<file path="config.mk">
export PLATFORM = asap7
export DESIGN_NAME = reflet_pwm_multi
export DESIGN_NICKNAME = d
export VERILOG_FILES = /design/src/rtl/reflet_pwm_multi.sv
export SDC_FILE = /design/constraint.sdc
export NUM_CORES = 1
export LEC_CHECK = 0
export BUFFER_PORTS_ARGS = -buffer_cell BUFx2_ASAP7_75t_R
export CAP_MARGIN = 20
export CORE_MARGIN = 0.75
export CORE_UTILIZATION = 40
export CORNER = TC
export DETAILED_ROUTE_END_ITERATION = 10
export HOLD_SLACK_MARGIN = 2.0
export PLACE_DENSITY = 0.61
export SLEW_MARGIN = 20
export SYNTH_ARGS = -nofsm -noshare
export SYNTH_HDL_FRONTEND = slang
export SYNTH_SLANG_ARGS = --single-unit
</file>
<file path="constraint.sdc">
# times in ps, capacitances in fF
create_clock -name clk -period 360 [get_ports clk]
set_input_delay 0 -clock clk [delete_from_list [all_inputs] [get_ports clk]]
set_output_delay 0 -clock clk [all_outputs]
set_load 5 [all_outputs]
</file>
<file path="src/rtl/reflet_pwm_multi.sv">
// reflet_pwm_multi: multi-channel PWM generator with a byte-wide register bus.
// Shadow registers (ctrl, prescale, period, duty[]) are written over the bus and
// copied into the active set only at period start (or continuously while stopped),
// so a period is never disturbed by a reprogramming write.
// Optional center-aligned (up/down) counting is enabled by the macro
// REFLET_PWM_MULTI_CENTER_EN; without it ctrl bit1 reads 0 and only edge mode exists.
module reflet_pwm_multi #(
  parameter int                        base_addr_size = 16,
  parameter logic [base_addr_size-1:0] base_addr      = 16'hFF1A,
  parameter int                        channels       = 4,
  parameter int                        width          = 8
) (
  input  logic                      clk,
  input  logic                      reset,
  input  logic                      enable,
  input  logic [base_addr_size-1:0] addr,
  input  logic [7:0]                data_in,
  output logic [7:0]                data_out,
  input  logic                      write_en,
  output logic [channels-1:0]       out,
  output logic                      sync
);

  localparam logic [base_addr_size-1:0] num_regs = base_addr_size'(4 + 2 * channels);

  // bus decode
  logic [base_addr_size-1:0] offset;
  logic                      decoded;
  logic [4:0]                reg_sel;
  logic [3:0]                ch_sel;

  assign offset  = addr - base_addr;
  assign decoded = enable && (addr >= base_addr) && (offset < num_regs);
  assign reg_sel = offset[4:0];
  assign ch_sel  = reg_sel[4:1] - 4'd2;

  // shadow registers
  logic                run;
  logic                center;
  logic [7:0]          prescale;
  logic [width-1:0]    period;
  logic [width-1:0]    duty [channels];

  // active (per-period) state
  logic [7:0]          pre_cnt;
  logic [width-1:0]    count;
  logic                down;
  logic                running;
  logic [width-1:0]    act_period;
  logic [width-1:0]    act_duty [channels];

  // 16-bit zero-extended views used for byte reads and partial byte writes
  logic [15:0]         period_wide;
  logic [15:0]         duty_wide [16];
  logic [15:0]         period_wr;
  logic [15:0]         duty_wr;

  assign period_wide = 16'(period);

`ifndef REFLET_PWM_MULTI_CENTER_EN
  assign center = 1'b0;
`endif

  // widen duty registers into a fixed 16-entry table; unused entries read 0
  always_comb begin
    for (int i = 0; i < 16; i++) begin
      duty_wide[i] = 16'h0000;
    end
    for (int i = 0; i < channels; i++) begin
      duty_wide[i] = 16'(duty[i]);
    end
  end

  // merge the written byte into the current value; odd offsets hold the high byte
  always_comb begin
    period_wr = period_wide;
    duty_wr   = duty_wide[ch_sel];
    if (reg_sel[0]) begin
      period_wr[15:8] = data_in;
      duty_wr[15:8]   = data_in;
    end else begin
      period_wr[7:0]  = data_in;
      duty_wr[7:0]    = data_in;
    end
  end

  // combinational read mux; undecoded accesses return 0
  always_comb begin
    data_out = 8'h00;
    if (decoded) begin
      case (reg_sel)
        5'd0:    data_out = {6'b000000, center, run};
        5'd1:    data_out = prescale;
        5'd2:    data_out = period_wide[7:0];
        5'd3:    data_out = period_wide[15:8];
        default: data_out = reg_sel[0] ? duty_wide[ch_sel][15:8] : duty_wide[ch_sel][7:0];
      endcase
    end else begin
      data_out = 8'h00;
    end
  end

  // shadow register writes; bits above width are dropped by the slice
  always_ff @(posedge clk or negedge reset) begin
    if (!reset) begin
      run      <= 1'b0;
`ifdef REFLET_PWM_MULTI_CENTER_EN
      center   <= 1'b0;
`endif
      prescale <= 8'h00;
      period   <= '0;
      for (int i = 0; i < channels; i++) begin
        duty[i] <= '0;
      end
    end else if (decoded && write_en) begin
      case (reg_sel)
        5'd0: begin
          run    <= data_in[0];
`ifdef REFLET_PWM_MULTI_CENTER_EN
          center <= data_in[1];
`endif
        end
        5'd1:    prescale <= data_in;
        5'd2:    period   <= period_wr[width-1:0];
        5'd3:    period   <= period_wr[width-1:0];
        default: begin
          for (int i = 0; i < channels; i++) begin
            if (ch_sel == 4'(i)) begin
              duty[i] <= duty_wr[width-1:0];
            end
          end
        end
      endcase
    end
  end

  // tick generation and next counter value; 'start' marks the tick where count becomes 0
  logic                tick;
  logic                start;
  logic [width-1:0]    count_nxt;
  logic                down_nxt;
  logic [channels-1:0] out_nxt;

  // next-state computation of the period counter
  always_comb begin
    tick      = run && (pre_cnt >= prescale);
    start     = 1'b0;
    count_nxt = count;
    down_nxt  = down;
    if (!running) begin
      // first tick after run rises: fresh period at count 0
      count_nxt = '0;
      down_nxt  = 1'b0;
      start     = 1'b1;
    end else if (center && down) begin
      count_nxt = count - width'(1'b1);
      if (count_nxt == '0) begin
        start    = 1'b1;
        down_nxt = 1'b0;
      end else begin
        down_nxt = 1'b1;
      end
    end else if (count >= act_period) begin
      if (center && (act_period != '0)) begin
        count_nxt = count - width'(1'b1);
        if (count_nxt == '0) begin
          start    = 1'b1;
          down_nxt = 1'b0;
        end else begin
          down_nxt = 1'b1;
        end
      end else begin
        count_nxt = '0;
        start     = 1'b1;
      end
    end else begin
      count_nxt = count + width'(1'b1);
    end
  end

  // output compare; the down slope uses <= so center mode stays high 2*duty ticks per period
  always_comb begin
    out_nxt = '0;
    for (int i = 0; i < channels; i++) begin
      if (down_nxt) begin
        out_nxt[i] = (count_nxt <= (start ? duty[i] : act_duty[i]));
      end else begin
        out_nxt[i] = (count_nxt < (start ? duty[i] : act_duty[i]));
      end
    end
  end

  // prescaler, counter, active-set reload and registered outputs
  always_ff @(posedge clk or negedge reset) begin
    if (!reset) begin
      pre_cnt    <= 8'h00;
      count      <= '0;
      down       <= 1'b0;
      running    <= 1'b0;
      out        <= '0;
      sync       <= 1'b0;
      act_period <= '0;
      for (int i = 0; i < channels; i++) begin
        act_duty[i] <= '0;
      end
    end else if (!run) begin
      pre_cnt    <= 8'h00;
      count      <= '0;
      down       <= 1'b0;
      running    <= 1'b0;
      out        <= '0;
      sync       <= 1'b0;
      act_period <= period;
      for (int i = 0; i < channels; i++) begin
        act_duty[i] <= duty[i];
      end
    end else if (tick) begin
      pre_cnt <= 8'h00;
      count   <= count_nxt;
      down    <= down_nxt;
      running <= 1'b1;
      out     <= out_nxt;
      sync    <= start;
      if (start) begin
        act_period <= period;
        for (int i = 0; i < channels; i++) begin
          act_duty[i] <= duty[i];
        end
      end
    end else begin
      pre_cnt <= pre_cnt + 8'd1;
      sync    <= 1'b0;
    end
  end

endmodule
</file>
==> results of run 1 <==
-- cell usage in the layout (no fill, tap or decap), drive strengths merged, types with 13 or more instances in the layout --
cell type,Yosys,final
OA211,33,33
OA21,114,115
AO21,26,26
AND4,13,13
AND2,30,30
DFFASRHQN,112,112
AND3,36,36
INV,81,85
BUF,49,215
NAND2,129,129
TIEHI,1,112
OR2,18,18
XOR2,23,24
-- registers in the layout, summed over array words and instances, names as in the netlist --
| signal | flops |
|---|---|
| out | 4 |
| running | 1 |
| period | 8 |
| pre_cnt | 8 |
| duty | 32 |
| count | 8 |
| act_duty | 32 |
| down | 1 |
| prescale | 8 |
| sync | 1 |
| act_period | 8 |
| run | 1 |
-- routing by layer --
layer | global-route usage (%) | up-vias | wire [um]
M1 | - | 3045 | -
M7 | 0 | - | 0
M6 | 0 | 0 | 0
M2 | 25.2 | 4618 | 1070
M3 | 18.8 | 444 | 1210
M4 | 1.80 | 27 | 208
M5 | 1.53 | 0 | 30
-- critical path, cell delays in order (launching register included) --
cell and delay, ps:
DFFASRHQNx1 78, OR5x2 69, OA21x2 43, XOR2x1 30, OR3x1 28, OA211x2 38, AND4x2 22, AO221x1 30
AOI221x1 15
-- logic make-up after synthesis --
kind of cell / Yosys count / share of synthesized area, %
fa+ha+maj: 8 / 0.999
simple gates: 258 / 22.1
xor+xnor: 29 / 4.54
flops: 112 / 40.4
other cells: 1 / 0.0416
buf+inv: 130 / 7.18
compound gates: 227 / 24.7
-- power by group through the flow --
stage	logic, mW	registers, mW	clock network (mW)
after CTS	0.0719	0.231	0.203
final	0.0748	0.231	0.200
after global placement	0.0642	0.239	0
after floorplan	0.0404	0.240	0
after detailed placement	0.0648	0.239	0
after global routing	0.0794	0.231	0.213
-- path summary, 6_finish.rpt --
| kind | end | from | slack (ps) |
|---|---|---|---|
| worst max-delay path | out[2] | count[0] | -13 |
| worst min-delay path | prescale[1] | reset | 8 |
| worst max register to register | out[2] | count[0] | -13 |
| worst min register to register | down | down | 61 |
| max in group asynchronous | act_duty[10] | reset | 253 |
| min in group clk | run | addr[0] | 14 |
-- final cells by class --
type | instances | area (um^2)
clock buffer | 10 | 0.991
clock inverter | 6 | 1.09
fill | 1384 | 126
inverter | 81 | 3.57
multi-input combinational | 525 | 56.8
sequential | 112 | 42.5
tap | 118 | 3.44
tie | 112 | 4.90
timing repair buffer | 205 | 18.5
-- timing repair --
| action | 4_1_cts | 5_1_grt |
|---|---|---|
| hold endpoints to repair | 97 | 3 |
| setup buffers | 16 | 12 |
| setup endpoints to repair | 39 | 37 |
| hold buffers | 47 | 2 |
| resized for setup | 13 | 30 |
| gates cloned | 7 | 1 |
| pin swaps | 18 | 17 |
==> results.yml, run 1 <==
clock_network:
  worstSkewPairLatency_ps: 71
  cts_tree: "done"
  cts_sinks: 112
  cts_buffer_depth: 2
  cts_buffers: 9
  clock-root-buffer: "BUFx4"
  cts-htree-levels: 3
  clk_pin_slew_ps: 36
route:
  route.detailed.drc: 0
  viasPerCell: 6.96
  first_iter_violations: 142
  wirelength_um: 2520
  wl_per_cell_um: 2.15
  firstDrtPassIters: 3
  final_antenna_net_count: 0
  dr_total_vias: 8134
power:
  p_leak_nw: 134
  clockPowerShare_pct: 39.6
  switchingPower_mw: 0.187
  seqPwrFrac_pct: 45.6
  ir_drop_v: 0.00170
  power_mw: 0.506
  power.density_nw_per_um2: 3840
  p_sw_share_pct: 36.9
  power.internal_mw: 0.319
  p_comb_share_pct: 14.8
synth:
  yosysSeqAreaShare_pct: 40.4
  postSynthAreaPerCell_um2: 0.137
  synth.distinct_cells: 41
  yosysTopAreaCell: "DFFASRHQNx1"
  synthCells: 765
  post-synth-top-count-cell: "NAND2x1"
  synthTopCellsByArea: "DFFASRHQNx1 (40%), OA21x2 (11%), NAND2x1 (11%), OA211x2 (3.7%), INVx1 (3.4%)"
  synth_ff_type: "DFFASRHQNx1"
  synth_top_area_share_pct: 40.4
  synth-async-reset-ratio_pct: 100
  synth_seq_cells: 112
  synth.cell_area_um2: 105
  ys.warnings.count: 1
  synth_common_cells: "NAND2x1 (129), OA21x2 (114), DFFASRHQNx1 (112), INVx1 (81), AND3x1 (36)"
placement:
  place_ws_ps: -18.5
  dp_hpwl_um: 1820
  place_area_um2: 120
  dp_cells: 1066
  gp_congestion: 0.571
  numPortBuffers: 40
run_status:
  outcome: "complete, but fails checks"
  violations: "negative setup slack"
critical_path:
  rr_worst_depth: 8
  critical_path_class: "flop to flop"
  cp_max_fo: 6
  critPathArrivalTime_ps: 427
  cp-end-kind: "flop"
  start_kind: "flop"
  worst_ep_required_time_ps: 414
cells_and_area:
  fin_util_pct: 51.1
  fin_area_um2: 132
  areaGrowthSynthToFinish_pct: 25.4
  layout.nets: 1074
  diodes: 0
  final_cell_count_no_fill: 1169
  drive_gt1_share_pct: 46.5
floorplanning:
  core_area_um2: 258
  start_util_pct: 40.7
  die_h_um: 17.7
  io_pins: 41
  rows: 59
  design.die.area_um2: 314
  die_x_um: 17.7
timing:
  timing.slew.headroom_pct: 72.8
  drv_slew: 0
  worst_pin_slew_ps: 87.0
  setup_ws_ps: -13.0
  final.setup.tns_ps: -202
  period_minus_slack_ps: 373
  clock.fmax_ghz: 2.68
  rsz0062_at_grt: "yes"
  finalSetupViolations: 24
  hold_viol: 0
  skew_ps: 6.76
  period_share_pct: 104
  hold_ws_ps: 8.49
global_route:
  first_global_vias: 7084
  grt_start_max_net_pins: 49
  grt_pass1_wl_um: 3840
  grt_use_total_pct: 9.67
  grt-ovfl-total: 0
worst_hold_path:
  hold_class: "input port to asynchronous set/reset pin"
job:
  drv_cap: 0
(Power assumes the default switching activity.)
==> run 2: changes to the inputs <==
--- a/config.mk
+++ b/config.mk
@@ -10,6 +10,7 @@
 export CORE_MARGIN = 0.75
 export CORE_UTILIZATION = 40
 export CORNER = TC
+export CTS_BUF_LIST = BUFx8_ASAP7_75t_R
 export DETAILED_ROUTE_END_ITERATION = 10
 export HOLD_SLACK_MARGIN = 2.0
 export PLACE_DENSITY = 0.61
==> run 2 against run 1 <==
Against the previous run: the run still ends with negative setup slack unresolved; utilization shrank 0.80 points; clock skew decreased by 0.45 ps; worst hold slack got worse by 4.4 ps; highest routed layer unchanged; first-iteration DRC count up 15%; non-clock buffer count down 26; cell count decreased by 2.2%; register-to-register slack improved by 3 ps; flip-flop and latch count unchanged; wire length fell by 1.1%; sequential share of layout area grew 0.51 points; sequential power barely moved.
==> results.yml, run 2 (synthesis results as in run 1) <==
power:
  switchingPower_mw: 0.190
  ir_drop_v: 0.00189
  clockPowerShare_pct: 44.3
  seqPwrFrac_pct: 42.5
  p_comb_share_pct: 13.2
  p_leak_nw: 130
  p_sw_share_pct: 34.8
  power.density_nw_per_um2: 4210
  power.internal_mw: 0.356
  power_mw: 0.546
timing:
  period_minus_slack_ps: 370
  hold_viol: 0
  drv_slew: 0
  timing.slew.headroom_pct: 74.8
  worst_pin_slew_ps: 80.5
  finalSetupViolations: 22
  rsz0062_at_grt: "yes"
  setup_ws_ps: -9.91
  hold_ws_ps: 4.05
  clock.fmax_ghz: 2.70
  skew_ps: 6.32
  period_share_pct: 103
cells_and_area:
  largestRegisters: "act_duty x32, duty x32"
  drive_gt1_share_pct: 45.0
  layout.nets: 1048
  layout_common_cells: "OA21x2 (115), DFFASRHQNx1 (112), TIEHIx1 (112)"
  areaGrowthSynthToFinish_pct: 23.4
  diodes: 0
  layout_commonest_cell: "OA21x2"
clock_network:
  clk_pin_slew_ps: 25
  cts_tree: "done"
  cts_sinks: 112
  cts_buffer_depth: 2
  clock-root-buffer: "BUFx8"
  cts-htree-levels: 3
  worstSkewPairLatency_ps: 60
  cts_buffers: 9
critical_path:
  cp_max_fo: 9
  critPathArrivalTime_ps: 410
  rr_worst_depth: 9
  r2r_slack_ps: -10
  cp-end-kind: "flop"
  start_kind: "flop"
  crit_start: "count[0]"
  r2r-end: "out[3]"
  critical_path_class: "flop to flop"
  r2r_start: "count[0]"
  worst_ep_required_time_ps: 400
placement:
  gp_congestion: 0.571
  dp_hpwl_um: 1820
  place_ws_ps: -18.5
  numPortBuffers: 40
global_route:
  grt_pass1_wl_um: 3810
  grt-ovfl-total: 0
  grt_start_max_net_pins: 49
  first_global_vias: 6950
  grt_use_total_pct: 9.59
floorplanning:
  die_x_um: 17.7
  core_area_um2: 258
  start_util_pct: 40.7
  io_pins: 41
  die_h_um: 17.7
  rows: 59
  design.die.area_um2: 314
route:
  firstDrtPassIters: 3
  viasPerCell: 7.03
  wirelength_um: 2490
  final_antenna_net_count: 0
  first_iter_violations: 164
  route.detailed.drc: 0
  wl_per_cell_um: 2.18
  dr_total_vias: 8036
run_status:
  outcome: "complete, but fails checks"
  violations: "negative setup slack"
job:
  drv_cap: 0
worst_hold_path:
  hold_class: "input port to asynchronous set/reset pin"
run 2: cell types whose count changed in the layout (fill, tap and decap cells not counted), sizes merged:
| cell | delta |
|---|---|
| BUF | -27 |
| INV | +1 |
run 2: metal layers:
layer  GRT usage (%)  wire, um  up-vias
M4              1.91       192       30
M6                 0         0        0
M3              18.6      1200      428
M7                 0         0        -
M5              1.50        29        0
M1                 -         -     2994
M2              25.0      1070     4584
run 2: worst max path at each step:
stage             end  slack [ps]  depth (start not counted)
3_3_place_gp   out[3]         -15                          8
4_1_cts        out[2]          -7                          8
2_1_floorplan  out[3]          -6                         10
3_5_place_dp   out[3]         -18                          8
5_1_grt        out[3]         -18                          9
6_report       out[3]         -10                          9
run 2: what timing repair did:
action                                  4_1_cts  5_1_grt
gates cloned                                  5        3
endpoints found under the setup margin       36       30
setup buffers                                 9        7
hold buffers                                 36        0
resized for setup                             8       24
hold endpoints to repair                     69        0
pin swaps                                    18       19
run 2: final cells by class:
cell class | count | area (um^2)
clock buffer | 9 | 1.57
clock inverter | 7 | 1.14
fill | 1379 | 128
inverter | 81 | 3.57
multi-input combinational | 525 | 56.8
sequential | 112 | 42.5
tap | 118 | 3.44
tie | 112 | 4.90
timing repair buffer | 179 | 15.8
run 2: power groups by stage:
stage          sequential [mW]  combinational (mW)  clock (mW)
5_1_grt                  0.232              0.0766       0.255
6_report                 0.232              0.0721       0.242
3_3_place_gp             0.239              0.0642           0
3_5_place_dp             0.239              0.0648           0
4_1_cts                  0.232              0.0700       0.245
2_1_floorplan            0.240              0.0404           0
run 2: stage by stage:
step | instance area (um^2) | setup TNS [ps] | std cells | utilization [%]
global route | 130 | -270 | 1143 | 50.3
CTS | 127 | -25.0 | 1132 | 49.3
finish | 130 | -65.1 | 1143 | 50.3
floorplan | 110 | -20.5 | 876 | -
detailed placement | 120 | -111 | 1066 | 46.6
global placement | 120 | -59.6 | 1066 | 46.6
run 2: critical path, cell delays in order (launching register included):
cell and delay (ps):
DFFASRHQNx1 74, OR3x2 49, OR2x2 27, XNOR2x2 40
XOR2x2 39, AND5x1 37, OAI22x1 15, OR4x1 34
AND2x2 21, AOI221x1 13
==> run 3: changes to the inputs <==
--- a/config.mk
+++ b/config.mk
@@ -7,13 +7,14 @@
 export LEC_CHECK = 0
 export BUFFER_PORTS_ARGS = -buffer_cell BUFx2_ASAP7_75t_R
 export CAP_MARGIN = 20
+export CORE_ASPECT_RATIO = 1.25
 export CORE_MARGIN = 0.75
 export CORE_UTILIZATION = 40
 export CORNER = TC
 export CTS_BUF_LIST = BUFx8_ASAP7_75t_R
 export DETAILED_ROUTE_END_ITERATION = 10
 export HOLD_SLACK_MARGIN = 2.0
-export PLACE_DENSITY = 0.61
+export PLACE_DENSITY_LB_ADDON = 0.3
 export SLEW_MARGIN = 20
 export SYNTH_ARGS = -nofsm -noshare
 export SYNTH_HDL_FRONTEND = slang
==> run 3 against run 2 <==
Against the previous run: the run still ends with negative setup slack unresolved; wire length down 2.6%; fmax is 0.67% lower; worst hold slack got worse by 1.5 ps; clock power decreased by 2%; sequential power hardly changed; critical path depth grew 2; critical endpoint is now act_duty[19]; largest cell class unchanged.
==> results.yml, run 3 (synthesis results as in run 1) <==
worst_hold_path:
  hold_class: "input port to asynchronous set/reset pin"
floorplanning:
  io_pins: 41
  rows: 66
  core_area_um2: 258
  die_h_um: 19.6
  start_util_pct: 40.8
  die_x_um: 16.0
  design.die.area_um2: 314
placement:
  gp_congestion: 0.558
  place_area_um2: 120
  dp_cells: 1068
  dp_hpwl_um: 1780
  numPortBuffers: 40
timing:
  hold_ws_ps: 2.54
  skew_ps: 5.74
  setup_ws_ps: -12.4
  finalSetupViolations: 26
  worst_pin_slew_ps: 99.0
  timing.slew.headroom_pct: 69.1
  period_minus_slack_ps: 372
  drv_slew: 0
  hold_viol: 0
  clock.fmax_ghz: 2.69
  period_share_pct: 103
  rsz0062_at_grt: "yes"
cells_and_area:
  areaGrowthSynthToFinish_pct: 23.6
  diodes: 0
  drive_gt1_share_pct: 44.3
  regArea_um2: 42.5
  largestRegisters: "act_duty x32, duty x32"
  layout_commonest_cell: "OA21x2"
  layout.nets: 1043
  final_cell_count_no_fill: 1152
  layout_common_cells: "OA21x2 (114), DFFASRHQNx1 (112), TIEHIx1 (112)"
  multi_input_area_um2: 56.4
  fin_area_um2: 130
  fill_cells: 1357
  fin_util_pct: 50.4
global_route:
  grt-ovfl-total: 0
  grt_pass1_wl_um: 3750
  grt_use_total_pct: 9.50
  first_global_vias: 6956
  grt_start_max_net_pins: 53
critical_path:
  cp-end-kind: "flop"
  critPathArrivalTime_ps: 413
  critPathMaxStageDelay_ps: 64
  cpMostUsedCell: "OA21x2"
  r2r_slack_ps: -12
  worst_ep_required_time_ps: 401
  slowest_stage: "DFFASRHQNx1"
  cp_max_fo: 6
  critical_path_class: "flop to flop"
  start_kind: "flop"
  r2r_start: "prescale[0]"
  r2r-end: "act_duty[19]"
  rr_worst_depth: 11
  cp_cell_sequence: "INVx1, OA211x2, OA22x2, OA21x2, AO221x1, AND2x2, OA21x2, BUFx6f, BUFx12f, NAND2x2, OA21x2"
route:
  wirelength_um: 2430
  final_antenna_net_count: 0
  firstDrtPassIters: 4
  viasPerCell: 6.84
  dr_total_vias: 7882
  route.detailed.drc: 0
  wl_per_cell_um: 2.11
  first_iter_violations: 184
clock_network:
  cts_sinks: 112
  worstSkewPairLatency_ps: 60
  cts_buffers: 9
  cts_buffer_depth: 2
  cts_tree: "done"
  clock-root-buffer: "BUFx8"
  cts-htree-levels: 3
  clk_pin_slew_ps: 21
power:
  power.density_nw_per_um2: 4140
  switchingPower_mw: 0.186
  clockPowerShare_pct: 43.9
  p_leak_nw: 130
  power_mw: 0.538
  power.internal_mw: 0.352
  ir_drop_v: 0.00200
  seqPwrFrac_pct: 43.5
  p_comb_share_pct: 12.6
  p_sw_share_pct: 34.6
run_status:
  violations: "negative setup slack"
  outcome: "complete, but fails checks"
job:
  drv_cap: 0
-- run 3: changes by cell type in the layout (fill, tap and decap cells not counted), sizes merged --
cell,change
BUF,-3
OA21,-1
XNOR2,-1
-- run 3: worst max-delay path, delay by kind of cell (launching register included) --
kind / cells / cell delay, ps
and+or+nand+nor: 2 / 37
buffers and inverters: 3 / 63
AOI/OAI and AO/OA: 6 / 185
DFF: 1 / 64
-- run 3: worst max-delay path by stage --
| stage | cells past startpoint | start | to | slack, ps |
|---|---|---|---|---|
| after floorplan | 10 | count[0] | out[3] | -6 |
| after global placement | 8 | count[2] | out[3] | -15 |
| after detailed placement | 8 | count[2] | out[3] | -18 |
| after CTS | 9 | count[0] | out[0] | -7 |
| after global routing | 11 | prescale[0] | act_duty[19] | -19 |
| final | 11 | prescale[0] | act_duty[19] | -12 |
-- run 3: what timing repair did --
item / CTS / global route
endpoints found under the setup margin: 22 / 40
setup buffers: 15 / 11
endpoints found under the hold margin: 75 / 0
pin swaps: 11 / 4
gates cloned: 2 / 3
hold buffers: 38 / 0
gates resized for setup: 10 / 23
-- run 3: final cells by class --
type | instances | share of cell area, %
clock buffers | 9 | 1.21
clock inverters | 7 | 0.842
inverters | 81 | 2.73
multi-input cells | 523 | 43.4
flip-flops and latches | 112 | 32.7
well taps | 132 | 2.96
tie cells | 112 | 3.77
repair buffers | 176 | 12.4
-- run 3: power by group through the flow --
stage	Clock, mW	Combinational [mW]	Sequential, mW
3_5_place_dp	0	0.0594	0.241
6_report	0.236	0.0678	0.234
5_1_grt	0.250	0.0716	0.234
3_3_place_gp	0	0.0590	0.241
2_1_floorplan	0	0.0404	0.240
4_1_cts	0.239	0.0650	0.234
-- run 3: layer usage --
metal / GRT usage, % / up-vias / routed length [um]
M1: - / 2982 / -
M2: 22.6 / 4483 / 959
M3: 20.0 / 380 / 1270
M4: 1.51 / 34 / 151
M5: 1.93 / 3 / 39
M6: 0 / 0 / 3
M7: 0 / - / 0
-- run 3: metrics by stage --
stage	worst slack [ps]	TNS, ps
6_report	-12.4	-185
2_1_floorplan	-6.32	-20.5
3_3_place_gp	-14.9	-42.1
4_1_cts	-6.61	-74.2
5_1_grt	-19.3	-436
3_5_place_dp	-17.6	-48.0
